===== config.mk =====
export PLATFORM = ihp-sg13g2
export DESIGN_NAME = uart_tx
export DESIGN_NICKNAME = d
export VERILOG_FILES = /design/src/rtl/uart_pkg.sv /design/src/rtl/uart_tx_fifo.sv /design/src/rtl/uart_tx.sv
export SDC_FILE = /design/constraint.sdc
export NUM_CORES = 1
export LEC_CHECK = 0
export BUFFER_PORTS_ARGS = -buffer_cell sg13g2_buf_2
export CAP_MARGIN = 40
export CORE_UTILIZATION = 55
export CTS_BUF_LIST = sg13g2_buf_16
export CTS_CLUSTER_DIAMETER = 40
export DETAILED_ROUTE_END_ITERATION = 8
export PLACE_DENSITY = 0.71
export SLEW_MARGIN = 5
export SYNTH_ARGS = -nofsm -noshare
export SYNTH_HDL_FRONTEND = slang
export SYNTH_SLANG_ARGS = --single-unit

===== constraint.sdc =====
create_clock -name clk -period 3.7 [get_ports clk]
set_input_delay 0.37 -clock clk [delete_from_list [all_inputs] [get_ports clk]]
set_output_delay 0.37 -clock clk [all_outputs]
set_load 0.1 [all_outputs]

===== src/rtl/uart_pkg.sv =====
// Shared definitions for the soft-core UART bridge transmit path:
// FSM state encoding, divisor width and a divisor helper.
package uart_pkg;

    localparam int UART_DIV_W = 16;

    typedef enum logic [2:0] {
        IDLE,
        START,
        DATA,
        PARITY,
        STOP
    } uart_tx_state_t;

    // Clock cycles per bit for a given clock frequency and line rate.
    function automatic logic [UART_DIV_W-1:0] uart_divisor(input longint clk_hz, input longint baud);
        return UART_DIV_W'(clk_hz / baud);
    endfunction

endpackage


===== src/rtl/uart_tx_fifo.sv =====
// Single-clock byte FIFO with show-ahead output (dout is the head entry),
// so the transmitter can pop straight into its shift register.
// Pointers carry one extra wrap bit to tell full from empty.
module uart_tx_fifo #(
    parameter int DEPTH = 4,
    parameter int W     = 8
) (
    input  logic                     clk,
    input  logic                     nrst,
    input  logic                     push,
    input  logic                     pop,
    input  logic [W-1:0]             din,
    output logic [W-1:0]             dout,
    output logic                     full,
    output logic                     empty,
    output logic [$clog2(DEPTH):0]   level
);

    localparam int AW = $clog2(DEPTH);

    logic [W-1:0] mem [DEPTH];
    logic [AW:0]  wr_ptr_reg;
    logic [AW:0]  rd_ptr_reg;
    logic         do_push;
    logic         do_pop;

    assign empty   = (wr_ptr_reg == rd_ptr_reg);
    assign full    = (wr_ptr_reg[AW] != rd_ptr_reg[AW]) &&
                     (wr_ptr_reg[AW-1:0] == rd_ptr_reg[AW-1:0]);
    assign level   = wr_ptr_reg - rd_ptr_reg;
    assign dout    = mem[rd_ptr_reg[AW-1:0]];
    assign do_push = push && !full;
    assign do_pop  = pop && !empty;

    // Storage write; contents need no reset since the pointers define validity.
    always_ff @(posedge clk) begin
        if (do_push) begin
            mem[wr_ptr_reg[AW-1:0]] <= din;
        end
    end

    // Pointer update; wrap-around is natural overflow of the low bits.
    always_ff @(posedge clk) begin
        if (!nrst) begin
            wr_ptr_reg <= '0;
            rd_ptr_reg <= '0;
        end else begin
            if (do_push) wr_ptr_reg <= wr_ptr_reg + 1'b1;
            if (do_pop)  rd_ptr_reg <= rd_ptr_reg + 1'b1;
        end
    end

endmodule


===== src/rtl/uart_tx.sv =====
// Buffered 8N1/8N2 UART transmitter, LSB first, back-to-back frames.
// Optional parity bit when UART_TX_PARITY_EN is defined.
// All line-side outputs are registered from the FSM state, so txd, tx_busy
// and tx_done trail the state register by one cycle, uniformly.
module uart_tx
    import uart_pkg::*;
#(
    parameter int                    CLK_HZ       = 200_000_000,
    parameter int                    BAUD         = 9600,
    parameter logic [UART_DIV_W-1:0] BAUD_DIVISOR = uart_divisor(CLK_HZ, BAUD),
    parameter int                    STOP_BITS    = 1,
    parameter int                    FIFO_DEPTH   = 4,
    parameter int                    PARITY_ODD   = 0
) (
    input  logic                          clk,
    input  logic                          nrst,
    input  logic [7:0]                    tx_data,
    input  logic                          tx_valid,
    output logic                          tx_ready,
    output logic                          tx_busy,
    output logic                          tx_done,
    output logic [$clog2(FIFO_DEPTH):0]   fifo_level,
    output logic                          txd
);

    localparam logic [UART_DIV_W-1:0] DIV_LAST = BAUD_DIVISOR - UART_DIV_W'(1);

    if (BAUD_DIVISOR < 2) begin : g_bad_divisor
        $error("uart_tx: BAUD_DIVISOR must be >= 2");
    end
    if (STOP_BITS != 1 && STOP_BITS != 2) begin : g_bad_stop
        $error("uart_tx: STOP_BITS must be 1 or 2");
    end
    if (FIFO_DEPTH < 2 || (FIFO_DEPTH & (FIFO_DEPTH - 1)) != 0) begin : g_bad_depth
        $error("uart_tx: FIFO_DEPTH must be a power of two >= 2");
    end
    if (PARITY_ODD != 0 && PARITY_ODD != 1) begin : g_bad_parity
        $error("uart_tx: PARITY_ODD must be 0 or 1");
    end

    uart_tx_state_t        state_reg;
    logic [UART_DIV_W-1:0] timer_reg;
    logic [2:0]            bit_cnt_reg;
    logic [1:0]            stop_cnt_reg;
    logic [7:0]            shift_reg;
    logic                  txd_reg;
    logic                  busy_reg;
    logic                  done_reg;
`ifdef UART_TX_PARITY_EN
    logic                  parity_reg;
`endif

    logic       fifo_full;
    logic       fifo_empty;
    logic       fifo_pop;
    logic [7:0] fifo_dout;
    logic       bit_end;
    logic       last_stop;
    logic       frame_end;
    logic       line_next;

    assign tx_ready = !fifo_full && nrst;
    assign tx_busy  = busy_reg;
    assign tx_done  = done_reg;
    assign txd      = txd_reg;

    uart_tx_fifo #(
        .DEPTH (FIFO_DEPTH),
        .W     (8)
    ) u_fifo (
        .clk   (clk),
        .nrst  (nrst),
        .push  (tx_valid && tx_ready),
        .pop   (fifo_pop),
        .din   (tx_data),
        .dout  (fifo_dout),
        .full  (fifo_full),
        .empty (fifo_empty),
        .level (fifo_level)
    );

    // Bit-end, frame-end and pop decisions; a pop happens from IDLE or at the
    // very end of the final stop bit so consecutive frames touch.
    always_comb begin
        bit_end   = (timer_reg == '0);
        last_stop = (STOP_BITS == 1) || (stop_cnt_reg == 2'd1);
        frame_end = (state_reg == STOP) && bit_end && last_stop;
        fifo_pop  = !fifo_empty && ((state_reg == IDLE) || frame_end);
    end

    // Line level implied by the current state; registered into txd.
    always_comb begin
        line_next = 1'b1;
        case (state_reg)
            START:   line_next = 1'b0;
            DATA:    line_next = shift_reg[0];
`ifdef UART_TX_PARITY_EN
            PARITY:  line_next = parity_reg;
`endif
            default: line_next = 1'b1;
        endcase
    end

`ifdef UART_TX_PARITY_EN
    // Parity of the byte being popped, captured alongside the shift register.
    always_ff @(posedge clk) begin
        if (!nrst) begin
            parity_reg <= 1'b0;
        end else if (fifo_pop) begin
            parity_reg <= (^fifo_dout) ^ PARITY_ODD[0];
        end
    end
`endif

    // Frame sequencer with registered line outputs.
    always_ff @(posedge clk) begin
        if (!nrst) begin
            state_reg    <= IDLE;
            timer_reg    <= '0;
            bit_cnt_reg  <= '0;
            stop_cnt_reg <= '0;
            shift_reg    <= '0;
            txd_reg      <= 1'b1;
            busy_reg     <= 1'b0;
            done_reg     <= 1'b0;
        end else begin
            txd_reg  <= line_next;
            busy_reg <= (state_reg != IDLE);
            done_reg <= frame_end;
            case (state_reg)
                IDLE: begin
                    if (fifo_pop) begin
                        shift_reg <= fifo_dout;
                        timer_reg <= DIV_LAST;
                        state_reg <= START;
                    end
                end
                START: begin
                    if (bit_end) begin
                        timer_reg   <= DIV_LAST;
                        bit_cnt_reg <= '0;
                        state_reg   <= DATA;
                    end else begin
                        timer_reg <= timer_reg - UART_DIV_W'(1);
                    end
                end
                DATA: begin
                    if (bit_end) begin
                        timer_reg <= DIV_LAST;
                        shift_reg <= {1'b0, shift_reg[7:1]};
                        if (bit_cnt_reg == 3'd7) begin
                            stop_cnt_reg <= '0;
`ifdef UART_TX_PARITY_EN
                            state_reg    <= PARITY;
`else
                            state_reg    <= STOP;
`endif
                        end else begin
                            bit_cnt_reg <= bit_cnt_reg + 3'd1;
                        end
                    end else begin
                        timer_reg <= timer_reg - UART_DIV_W'(1);
                    end
                end
`ifdef UART_TX_PARITY_EN
                PARITY: begin
                    if (bit_end) begin
                        timer_reg <= DIV_LAST;
                        state_reg <= STOP;
                    end else begin
                        timer_reg <= timer_reg - UART_DIV_W'(1);
                    end
                end
`endif
                STOP: begin
                    if (bit_end) begin
                        if (last_stop) begin
                            if (fifo_pop) begin
                                shift_reg <= fifo_dout;
                                timer_reg <= DIV_LAST;
                                state_reg <= START;
                            end else begin
                                state_reg <= IDLE;
                            end
                        end else begin
                            stop_cnt_reg <= stop_cnt_reg + 2'd1;
                            timer_reg    <= DIV_LAST;
                        end
                    end else begin
                        timer_reg <= timer_reg - UART_DIV_W'(1);
                    end
                end
                default: state_reg <= IDLE;
            endcase
        end
    end

endmodule

===== ihp-sg13g2_excerpts/config.mk =====
# Excerpt of ihp-sg13g2/config.mk
# The design's config.mk overrides what is set with ?=.
export DONT_USE_CELLS += \
sg13g2_lgcp_1 \
sg13g2_sighold \
sg13g2_slgcp_1 \
sg13g2_dfrbp_2
export IO_PLACER_V ?= Metal2
export IO_PLACER_H ?= Metal3
export CORE_MARGIN ?= 17.5
export PLACE_DENSITY ?= 0.65
export MIN_ROUTING_LAYER    ?= Metal2
export MAX_ROUTING_LAYER    ?= Metal5

===== ihp-sg13g2_excerpts/tech.lef =====
# Excerpt of ihp-sg13g2/lef/sg13g2_tech.lef
LAYER Metal1
  TYPE ROUTING ;
  DIRECTION HORIZONTAL ;
  PITCH 0.42 ;
  WIDTH 0.16 ;
END Metal1
LAYER Metal2
  TYPE ROUTING ;
  DIRECTION VERTICAL ;
  PITCH 0.48 ;
  WIDTH 0.20 ;
END Metal2
LAYER Metal3
  TYPE ROUTING ;
  DIRECTION HORIZONTAL ;
  PITCH 0.42 ;
  WIDTH 0.20 ;
END Metal3
LAYER Metal4
  TYPE ROUTING ;
  DIRECTION VERTICAL ;
  PITCH 0.48 ;
  WIDTH 0.20 ;
END Metal4
LAYER Metal5
  TYPE ROUTING ;
  DIRECTION HORIZONTAL ;
  PITCH 0.42 ;
  WIDTH 0.20 ;
END Metal5
# Excerpt of ihp-sg13g2/lef/sg13g2_stdcell.lef
SITE CoreSite
  CLASS CORE ;
  SIZE 0.48 BY 3.78 ;
END CoreSite

===== ihp-sg13g2_excerpts/setRC.tcl =====
# Excerpt of ihp-sg13g2/setRC.tcl
# kohm/um and pF/um, for estimates until the routed wires are extracted.
set_layer_rc -layer Metal2 -resistance 2.53519E-03 -capacitance 1.69121E-04
set_layer_rc -layer Metal3 -resistance 1.54329E-03 -capacitance 1.82832E-04
set_layer_rc -layer Metal4 -resistance 6.31424E-04 -capacitance 1.66454E-04
set_layer_rc -layer Metal5 -resistance 6.84051E-04 -capacitance 8.57431E-05
set_wire_rc -signal -resistance 2.07259E-03 -capacitance 1.73072E-04
set_wire_rc -clock -resistance 2.48603E-03 -capacitance 1.44812E-04

===== ihp-sg13g2_excerpts/cells.lib =====
/* Parts of the Liberty data used for synthesis and timing (excerpt, values as in the source). It
   holds, for a selection of cell families, the type with the most total area after synthesis of the
   first run. Some cells of the worst setup path after synthesis of the first run are included. Some
   of that path's arcs have their delay table, with only the index points near the path's slews and
   loads. Where several tables fit an arc's edges, the slowest sets its delay; tables that set no
   delay on this path are left out. Further tables are examples, with their first few index points
   only. Everything else is left out. */
/* ihp-sg13g2/lib/sg13g2_stdcell_typ_1p20V_25C.lib */
library (sg13g2_stdcell_typ_1p20V_25C) {
  delay_model : table_lookup;
  capacitive_load_unit (1,pf);
  leakage_power_unit : "1pW";
  time_unit : "1ns";
  voltage_unit : "1V";
  nom_temperature : 25;
  nom_voltage : 1.2;
  operating_conditions (sg13g2_stdcell_typ_1p20V_25C) {
    process : 1;
    temperature : 25;
    voltage : 1.2;
  }
  power_lut_template (POWER_7x7ds1) {
    variable_1 : input_transition_time;
    variable_2 : total_output_net_capacitance;
  }
  lu_table_template (TIMING_DELAY_7x7ds1) {
    variable_1 : input_net_transition;
    variable_2 : total_output_net_capacitance;
  }
  power_lut_template (passive_POWER_7x1ds1) {
    variable_1 : input_transition_time;
  }
  cell (sg13g2_a21oi_1) {
    area : 9.072;
    cell_leakage_power : 114.477;
    pin (Y) {
      direction : "output";
      function : "!((A1*A2)+B1)";
      max_capacitance : 0.3;
    }
    pin (A1) {
      direction : "input";
      capacitance : 0.00301392;
    }
    pin (A2) {
      direction : "input";
      capacitance : 0.00304949;
    }
    pin (B1) {
      direction : "input";
      capacitance : 0.00287829;
    }
  }
  cell (sg13g2_and2_1) {
    area : 9.072;
    pin (X) {
      direction : "output";
      function : "(A*B)";
      max_capacitance : 0.3;
      timing () {
        related_pin : "B";
        timing_sense : positive_unate;
        timing_type : combinational;
        cell_rise (TIMING_DELAY_7x7ds1) {
          index_1 ("0.0186, 0.0966, 0.174");
          index_2 ("0.039, 0.0648, 0.108");
          values ( \
            "0.183297, 0.254913, 0.374553", \
            "0.21506, 0.286705, 0.406499", \
            "0.237393, 0.309169, 0.428788" \
          );
        }
      }
    }
    pin (A) {
      direction : "input";
      capacitance : 0.00254256;
    }
    pin (B) {
      direction : "input";
      capacitance : 0.00253612;
    }
  }
  cell (sg13g2_dfrbpq_1) {
    area : 48.9888;
    cell_leakage_power : 510.516;
    pin (Q) {
      direction : "output";
      function : "IQ";
      max_capacitance : 0.3;
      timing () {
        related_pin : "CLK";
        timing_sense : non_unate;
        timing_type : rising_edge;
        cell_rise (TIMING_DELAY_7x7ds1) {
          index_1 ("0.0186, 0.0966, 0.174");
          index_2 ("0.001, 0.0234, 0.039");
          values ( \
            "0.156312, 0.221556, 0.264872", \
            "0.193883, 0.259702, 0.303134", \
            "0.219552, 0.28525, 0.328671" \
          );
        }
      }
    }
    pin (CLK) {
      direction : "input";
      capacitance : 0.00276968;
      internal_power () {
        rise_power (passive_POWER_7x1ds1) {
          index_1 ("0.0186, 0.0966");
          values ( \
            "0.0110468, 0.0106605" \
          );
        }
      }
    }
    pin (D) {
      direction : "input";
      capacitance : 0.00141962;
    }
    pin (RESET_B) {
      direction : "input";
      capacitance : 0.00508666;
    }
    ff (IQ,IQN) {
      clear : "RESET_B'";
      clocked_on : "CLK";
      next_state : "D";
    }
  }
  cell (sg13g2_mux2_1) {
    area : 18.144;
    cell_leakage_power : 246.339;
    pin (X) {
      direction : "output";
      function : "(!S*A0)+(S*A1)";
      max_capacitance : 0.3;
      timing () {
        related_pin : "S";
        timing_sense : negative_unate;
        timing_type : combinational;
        when : "(A0 * !A1)";
        cell_fall (TIMING_DELAY_7x7ds1) {
          index_1 ("0.0966, 0.174, 0.3294");
          index_2 ("0.001, 0.0234");
          values ( \
            "0.171992, 0.237997", \
            "0.193266, 0.259153", \
            "0.223782, 0.289763" \
          );
        }
      }
      internal_power () {
        related_pin : "S";
        rise_power (POWER_7x7ds1) {
          index_1 ("0.0186, 0.0966");
          index_2 ("0.001, 0.0234");
          values ( \
            "0.00907677, 0.00945737", \
            "0.00898543, 0.00934673" \
          );
        }
      }
    }
    pin (A0) {
      direction : "input";
      capacitance : 0.00278055;
    }
    pin (A1) {
      direction : "input";
      capacitance : 0.00288461;
    }
    pin (S) {
      direction : "input";
      capacitance : 0.00505031;
    }
  }
  cell (sg13g2_nand2_1) {
    area : 7.2576;
    pin (Y) {
      direction : "output";
      function : "!(A*B)";
      max_capacitance : 0.3;
      timing () {
        related_pin : "B";
        timing_sense : negative_unate;
        timing_type : combinational;
        cell_fall (TIMING_DELAY_7x7ds1) {
          index_1 ("0.3294, 0.6408");
          index_2 ("0.001, 0.0234, 0.039");
          values ( \
            "0.0923331, 0.247586, 0.323694", \
            "0.116725, 0.327295, 0.421046" \
          );
        }
      }
    }
    pin (A) {
      direction : "input";
      capacitance : 0.00288593;
    }
    pin (B) {
      direction : "input";
      capacitance : 0.00297812;
    }
  }
  cell (sg13g2_o21ai_1) {
    area : 9.072;
    cell_leakage_power : 126.64;
    pin (Y) {
      direction : "output";
      function : "!((A1+A2)*B1)";
      max_capacitance : 0.3;
    }
    pin (A1) {
      direction : "input";
      capacitance : 0.00337155;
    }
    pin (A2) {
      direction : "input";
      capacitance : 0.0033406;
    }
    pin (B1) {
      direction : "input";
      capacitance : 0.00320963;
    }
  }
  cell (sg13g2_xnor2_1) {
    area : 14.5152;
    pin (Y) {
      direction : "output";
      function : "!(A^B)";
      max_capacitance : 0.3;
      timing () {
        related_pin : "A";
        timing_sense : non_unate;
        timing_type : combinational;
        cell_rise (TIMING_DELAY_7x7ds1) {
          index_1 ("0.0186, 0.0966");
          index_2 ("0.001, 0.0234, 0.039");
          values ( \
            "0.0543961, 0.186415, 0.276347", \
            "0.0819378, 0.218583, 0.308879" \
          );
        }
      }
    }
    pin (A) {
      direction : "input";
      capacitance : 0.00562179;
    }
    pin (B) {
      direction : "input";
      capacitance : 0.00508831;
    }
  }
}

Word level (Yosys, flattened, before mapping):

Memory sizes are Yosys's and may differ from the RTL's. A register that Yosys moved wholly into a read port is not among the register bits.
Index checks and enable logic that the tools add are counted.
Widths: inputs -> output; s select.

* bits in writable memories: 32
* output and inout port bits: 7
* memories kept: 1
* input port bits: 11
* bits in registers: 39

Memories
* u_fifo.mem: words 4, width 8, rd ports 1, clocked after Yosys merged registers in 1, wr ports 1, line uart_tx_fifo.sv:21 `logic [W-1:0] mem [DEPTH];`

* equal/unequal tests: 13
* reductions and logical operators: 20
* muxes and demuxes: 24
* $add $sub $neg: 5

Operators with widths (count)
* $mux 16: 3
* $pmux 16 s3: 1
* $mux 3: 8
* $mux 8: 3
* $pmux 8 s3: 1
* $logic_not 16->1: 1
* $sub 16x1->16 const B: 1
* $pmux 3 s4: 1
* $ne 2x2->1 const B: 5
* $add 3x1->3 const B: 3
* $reduce_bool 3->1: 3
* $logic_and 1x1->1: 7
* $eq 3x3->1 const B: 2
* $pmux 3 s2: 1
* $reduce_and 5->1: 1
* $mux 2: 2
* $reduce_and 4->1: 1
* $eq 3x1->1 const B: 1
* $eq 3x2->1 const B: 1
* $eq 3x3->1: 1
* $logic_not 3->1: 1
* $mux 1: 3
* $reduce_and 3->1: 1
* $sub 3x3->3: 1
* other kinds (8): 9

Depth between registers and ports, before layout:

Gate-level depths: netlist of the first run.

* depth after elaboration: 8
* depth in mapped cells: 9
* mapped depth without buffers: 6

Modules after synthesis:

A second synthesis of the first run with hierarchy kept.

* cells, all modules: 382
* area total of the unflattened synthesis: 7099.4 µm²

Modules (own cells, without submodules)
* uart_tx: area each 3764.6 µm², cells an instance 255, instances 1
* uart_tx_fifo: area each 3334.9 µm², cells an instance 127, instances 1

Least setup slack after synthesis of the first run:

No wires, ideal clock.

* kind: register to register
* start point: register u_fifo.wr_ptr_reg[2]
* end point: memory u_fifo.mem[0][0]
* cell stages (with the launch flop): 7
* slack: 2.064 ns
* arrival: 1.514 ns
* clock period less this slack: 1.636 ns
* data required time: 3.578 ns
* cell sequence: dfrbpq_1 -> xnor2_1 -> nand3b_1 -> and2_1 -> nand2_1 -> nor3_2 -> mux2_1

* cells in the longest elaborated chain, start to end: 8

RTL lines
* from (decl): line uart_tx_fifo.sv:22 `logic [AW:0] wr_ptr_reg;`
* from (signal assigned): line uart_tx_fifo.sv:48 `if (do_push) wr_ptr_reg <= wr_ptr_reg + 1'b1;`
* $ne 1x1->1: line uart_tx_fifo.sv:28 `assign full = (wr_ptr_reg[AW] != rd_ptr_reg[AW]) &&`
* $logic_and 1x1->1: line uart_tx_fifo.sv:28
* $logic_not 1->1: line uart_tx.sv:62 `assign tx_ready = !fifo_full && nrst;`
* $logic_and 1x1->1: line uart_tx.sv:62
* net tx_ready: line uart_tx.sv:19 `output logic tx_ready,`
* $logic_and 1x1->1: line uart_tx.sv:73 `.push (tx_valid && tx_ready),`
* $logic_and 1x1->1: line uart_tx_fifo.sv:32 `assign do_push = push && !full;`
* $mux 1: line uart_tx_fifo.sv:37 `if (do_push) begin`
* $mux 1 (not written as such): line uart_tx_fifo.sv:38 `mem[wr_ptr_reg[AW-1:0]] <= din;`
* to (decl): line uart_tx_fifo.sv:21

The timed path passes the listed nets, and every way through them passes these cells.

Use of the excerpt's cells after synthesis of the first run:

Instances and area
* dfrbpq_1: count 73, area 3576.2 µm²
* mux2_1: count 33, area 598.8 µm²
* a21oi_1: count 40, area 362.9 µm²
* o21ai_1: count 32, area 290.3 µm²
* nand2_1: count 21, area 152.4 µm²
* xnor2_1: count 7, area 101.6 µm²
* and2_1: count 9, area 81.6 µm²
* other types (23): count 150, area 1574.7 µm²
* total: count 365, area 6738.5 µm²

Worst setup path after synthesis of the first run, arc by arc:

No wires, ideal clock.

* kind: register to register
* clock arrival at the launching flip-flop: 0.0000 ns

Arc by arc
* dfrbpq_1: timing arc CLK to Q, edges rise to rise, input slew 0.0000 ns, fanout 2, output load 0.0113 pF, arc delay 0.1773 ns, arrival at the output 0.1773 ns
* xnor2_1: timing arc A to Y, edges rise to rise, input slew 0.0567 ns, fanout 5, output load 0.0167 pF, arc delay 0.1620 ns, arrival at the output 0.3393 ns
* nand3b_1: timing arc A_N to Y, edges rise to rise, input slew 0.1681 ns, fanout 2, output load 0.0057 pF, arc delay 0.1218 ns, arrival at the output 0.4611 ns
* and2_1: timing arc B to X, edges rise to rise, input slew 0.0570 ns, fanout 2, output load 0.1031 pF, arc delay 0.3767 ns, arrival at the output 0.8378 ns
* nand2_1: timing arc B to Y, edges rise to fall, input slew 0.4250 ns, fanout 3, output load 0.0128 pF, arc delay 0.1902 ns, arrival at the output 1.0280 ns
* nor3_2: timing arc C to Y, edges fall to rise, input slew 0.1342 ns, fanout 8, output load 0.0408 pF, arc delay 0.2686 ns, arrival at the output 1.2966 ns
* mux2_1: timing arc S to X, edges rise to fall, input slew 0.2901 ns, fanout 1, output load 0.0014 pF, arc delay 0.2173 ns, arrival at the output 1.5140 ns

* arrival: 1.5140 ns
* data required time: 3.5784 ns
* slack: 2.0644 ns

==> metrics, run 1 <==
Fin. Hold Viols=0; CTS clk-pin slew, worst paths=0.02 ns; top sig layer=Metal5; antenna fix cells=0; Syn Area/Cell=about 18 sq um; antenna-violating nets left=0; commonest cells in the synthesized netlist=dfrbpq_1 (73), a21oi_1 (40), nor2_1 (36); combinational share of power=about a quarter; Starting Density=around 58%; Period minus WS final=1.94 ns; most common cell in the synthesized netlist=dfrbpq_1; status=finished with violations; TritonCTS Sinks=73; Setup CP Type=reg2reg; synthesized area=between 6000 and 7000 sq um; # rows=28; fraction of layout cells with a size suffix above 1=7.97%; total power=3.15 mW; port buffer count=17; Clock Tree Buf Depth=2; switch share=26.7%; fin. max-slew vios=0; DR WL Metal4=about 180 microns; Seq pwr share=about 45%; initial antenna violation count=0; Unique masters post-synth=30; worst hold path class=reg2reg; Setup Viol. Count Final=0; Synth area leaders=dfrbpq_1 (53%), mux2_1 (8.9%), a21oi_1 (5.4%); Synth Flop Type=dfrbpq_1; max FFs per register=32; static leakage=275 nW; Crit path largest cell delay=between 0.5 and 0.6 ns; Critical Path RT=about 3.8 ns; Psw=about 0.84 mW; vias in the first global route=2,908; Internal=between 2 and 2.5 mW; post-cts resize count=0; max-fanout violation count=1; Worst setup EP type=flop; setup TNS=0 ns; first-pass GRT wire length=~18,000 microns; RSZ-0062 raised after global routing=false; footprint of the multi-input gates=about 2900 sq um; H-Tree Depth=4; detailed-placement wirelength estimate=about 7800 microns; nets=483; Clock Power Share=approximately 30%; FF+latch area=~3600 sq um; crit path DAT=between 2 and 2.5 ns; WP buf/inv=0; routed vias=~2,800; CTS tree=built; DR WL/cell=~22 microns; crit-path cells=nor4_2, nand4_1, a221oi_1, nand2_1, xor2_1, nor2_1; fill count=roughly 510; Fmax=roughly 500 MHz; failing checks=max-fanout violations; worst slew pin tran=0.551 ns; Ports=18; Core Area=11,700 sq um; Via density=around 5.9; Top Family by Delay on Critical Path=simple AND/OR/NAND/NOR gates; routed length on Metal2=roughly 5200 microns; Post-CTS Setup Bufs=0; Clock Latency Late Sink=approximately 0.21 ns; crit-path max FO=6; sequential share of the synthesized area=53.1%; DRT iter0 DRCs=between 150 and 200; Worst setup SP type=flop; top cell type's share of synthesized area=between 50% and 60%; die footprint=between 20,000 and 25,000 sq um; Die X=146 microns; WL Metal3=5160 microns; YS warnings=1; worst hold slack=about 0.29 ns; area delta synth->final=21.8%; Final GP Congestion=approximately 0.48; slew margin rel.=78.0%; MaxCap Viol Count=0; slowest CP cell=a221oi_1; largest net degree at the start of global routing=17; remaining global-route overflow=0; Root Buffer Master=buf_16; leading area contributor after synthesis=dfrbpq_1; Routed WL=approximately 11,000 microns; Power per Cell Area=roughly 380 nW/um^2; Post-Synthesis Cells=approximately 370; drc violations=0; Peak supply drop=3170 uV; die extent in y=146 microns; # Taps=0; Hold Buf Count CTS=0; number of CTS-inserted buffers=17; gr usage total=approximately 7.3%; Final period util=52.6%; First-pass DRT Iterations=4; Worst Clk Skew=0.00786 ns; Yosys reg bits=between 70 and 80
-- final cells by class --
class / instances / share of cell area [%]
Clock buffer: 17 / 9.39
Clock inverter: 7 / 0.464
Inverter: 21 / 1.39
Multi-Input combinational cell: 254 / 35.5
Sequential cell: 73 / 43.6
Tie cell: 73 / 6.45
Timing Repair Buffer: 32 / 3.21
-- worst reg2reg max path: stages, from the launching register on --
cell and delay [ns]:
dfrbpq_1 0.21, nor4_2 0.27, nand4_1 0.35, a221oi_1 0.55
nand2_1 0.19, xor2_1 0.14, nor2_1 0.09
-- metal layers --
metal   vias up  track usage (%)
Metal5        -                0
Metal4        3                0
Metal3       42             12.8
Metal2     1261             16.8
Metal1     1498                -
-- per-stage QoR --
step / instance area (sq um) / setup slack [ns] / instances / utilization (%)
global route: 8210 / 1.60 / 477 / 70.2
detailed placement: 7400 / 1.90 / 453 / 63.3
finish: 8210 / 1.76 / 477 / 70.2
global placement: 7400 / 1.96 / 453 / 63.3
CTS: 8210 / 1.78 / 477 / 70.2
floorplan: 7260 / 2.06 / 437 / -
-- cell usage in the layout, fill, tap and decap left out, drive strengths merged --
| master | count |
|---|---|
| dfrbpq | 73 |
| tiehi | 73 |
| buf | 49 |
| a21oi | 40 |
| nor2 | 36 |
| mux2 | 33 |
| o21ai | 32 |
| inv | 28 |
| nand2 | 21 |
| nor3 | 14 |
| and2 | 9 |
| nand2b | 8 |
| nand3 | 8 |
| mux4 | 8 |
| xnor2 | 7 |
| nor4 | 7 |
| a22oi | 6 |
| a21o | 5 |
| xor2 | 4 |
| or3 | 3 |
| nand4 | 3 |
| a221oi | 3 |
| nor2b | 3 |
| nand3b | 2 |
| and4 | 1 |
| or2 | 1 |
-- power by group through the flow --
stage               Combinational, mW  Sequential, mW  Clock [mW]
global route                    0.893            1.43       0.979
detailed placement              0.792            1.43           0
floorplan                       0.631            1.41           0
global placement                0.784            1.42           0
finish                          0.804            1.42       0.931
CTS                             0.798            1.42       0.945
-- path summary, 6_finish.rpt --
check | slack [ns] | cells past startpoint | to | from
setup / recovery | 1.76 | 6 | flop | timer_reg[0]
hold / removal | 0.29 | 2 | shift_reg[5] | shift_reg[5]
setup reg to reg | 1.76 | 6 | flop | timer_reg[0]
hold reg to reg | 0.29 | 2 | shift_reg[5] | shift_reg[5]
-- logic make-up after synthesis --
kind of cell | share of synthesized area (%)
compound gates | 12.2
buf+inv | 3.55
flops | 53.1
xor+xnor | 2.37
mux | 13.4
simple gates | 15.2
other cells | 0.108
No activity file was read; power rests on OpenSTA's default activity.
==> run 2, diff against run 1 <==
- CORE_UTILIZATION: 55 -> 54
- PLACE_DENSITY: 0.71 -> 0.73
- clock period: 3.7 -> 1.7 ns (I/O delays scaled with it)
==> run 2 against run 1 <==
The run still ends with max-fanout violations unresolved. Sequential power grew 120%. First-iteration DRC count down 11%. Setup slack got worse by 1.6 ns. Sequential share of layout area is 0.53 points lower. Register-to-register slack got worse by 1.6 ns. Non-clock buffer count grew 14. Routed wire length up 4.2%. Clock skew fell by 0.0048 ns. Fmax grew 24%. Count of clock-buffer cells in the layout unchanged. Worst hold slack got worse by 0.12 ns. Combinational power grew 130%. Highest routed layer unchanged.
==> metrics, run 2 (synthesized netlist as in run 1, its figures left out) <==
Root Buffer Master=buf_16; DRT iter0 DRCs=between 150 and 200; Clock Tree Buf Depth=2; worst slew pin tran=~0.44 ns; top sig layer=Metal5; crit path DAT=roughly 1.7 ns; largest net degree at the start of global routing=17; FF+latch area=between 3000 and 4000 sq um; Starting Density=~55%; Post-CTS Setup Bufs=0; most frequent cells in the layout=dfrbpq_1 (73), tiehi (73), a21oi_1 (40), nor2_1 (36), mux2_1 (33); Clock Latency Late Sink=around 0.21 ns; First-pass DRT Iterations=4; Fin. Hold Viols=0; status=finished with violations; WL Metal3=4650 microns; Ports=18; Non-Filler Instances=approximately 490; number of CTS-inserted buffers=17; RSZ-0062 raised after global routing=true; fin util=68.1%; die extent in y=approximately 150 microns; worst hold path class=in2reg; nets=a little under 500; area delta synth->final=23.3%; failing checks=max-fanout violations; drc violations=0; # rows=29; vias in the first global route=about 3,000; Fmax=roughly 640 MHz; initial antenna violation count=0; TritonCTS Sinks=73; H-Tree Depth=4; port buffer count=17; Final period util=around 90%; Core Area=12,200 sq um; Final GP Congestion=0.473; slew margin rel.=between 80 and 90%; static leakage=roughly 300 nW; routed vias=just under 3,000; CTS clk-pin slew, worst paths=approximately 0.02 ns; footprint of the multi-input gates=about 2900 sq um; routed length on Metal2=5910 microns; worst hold slack=0.173 ns; DR WL Metal4=roughly 400 microns; setup TNS=0 ns; Setup CP Type=reg2reg; Hold Buf Count CTS=0; post-cts resize count=0; CTS tree=built; gr usage total=about 7.5%; fin. max-slew vios=0; max-fanout violation count=1; max FFs per register=32; Setup Viol. Count Final=0; Routed WL=11,000 microns; fraction of layout cells with a size suffix above 1=under 10%; Worst setup SP type=flop; Power per Cell Area=roughly 830 nW/um^2; Period minus WS final=around 1.6 ns; crit-path max FO=6; antenna-violating nets left=0; remaining global-route overflow=0; first-pass GRT wire length=between 15,000 and 20,000 microns; MaxCap Viol Count=0; Peak supply drop=between 9000 and 10,000 uV; Via density=~5.9; Worst Clk Skew=slightly above 0.003 ns; Worst setup EP type=flop; fill count=551; Die X=approximately 150 microns; die footprint=roughly 22,000 sq um; Critical Path RT=1.78 ns; antenna fix cells=0; Placed Cells=roughly 470; DR WL/cell=approximately 22 microns; detailed-placement wirelength estimate=approximately 8200 microns; # Taps=0
==> run 2: cell types whose count changed in the layout (fill, tap and decap cells not counted), sizes merged <==
cell and change:
buf +14
==> run 2: final cells by class <==
cell class | instances | share of cell area (%)
tie | 73 | 6.38
inverter | 21 | 1.38
multi-input combinational | 254 | 35.1
timing repair buffer | 46 | 4.39
clock buffer | 17 | 9.28
sequential | 73 | 43.0
clock inverter | 7 | 0.459
==> run 2: power breakdown <==
group          switching (mW)  total [mW]  internal, mW
clock network           0.578        2.03          1.45
logic                    1.07        1.81         0.739
registers               0.211        3.10          2.89
total                    1.86        6.94          5.08
==> run 2: worst max-delay path, stage by stage, from the launching register on <==
cell,delay [ns]
dfrbpq_1,0.22
nor4_2,0.18
buf_1,0.15
and4_1,0.22
nand2_1,0.18
a21oi_1,0.28
o21ai_1,0.12
a21oi_1,0.10
==> run 2: worst paths after layout <==
| kind | startpoint | to | slack, ns | cells past startpoint |
|---|---|---|---|---|
| worst max-delay path | timer_reg[0] | timer_reg[6] | 0.13 | 7 |
| worst min-delay path | tx_data[6] | u_fifo.mem[1][6] | 0.17 | 2 |
| worst max register to register | timer_reg[0] | timer_reg[6] | 0.13 | 7 |
| worst min register to register | shift_reg[0] | shift_reg[0] | 0.30 | 2 |
==> run 2: metrics by stage <==
step | power (mW) | setup WS, ns | cell area [sq um]
3_3_place_gp | 4.86 | 0.163 | 7500
4_1_cts | 6.96 | 0.149 | 8310
5_1_grt | 7.27 | -0.00164 | 8310
6_report | 6.94 | 0.125 | 8310
2_1_floorplan | 4.45 | 0.0644 | 7260
3_5_place_dp | 4.90 | 0.163 | 7500
==> run 2: routing by layer <==
metal | vias up | GRT usage (%)
Metal5 | - | 0
Metal1 | 1530 | -
Metal4 | 2 | 0
Metal3 | 84 | 11.0
Metal2 | 1295 | 20.0
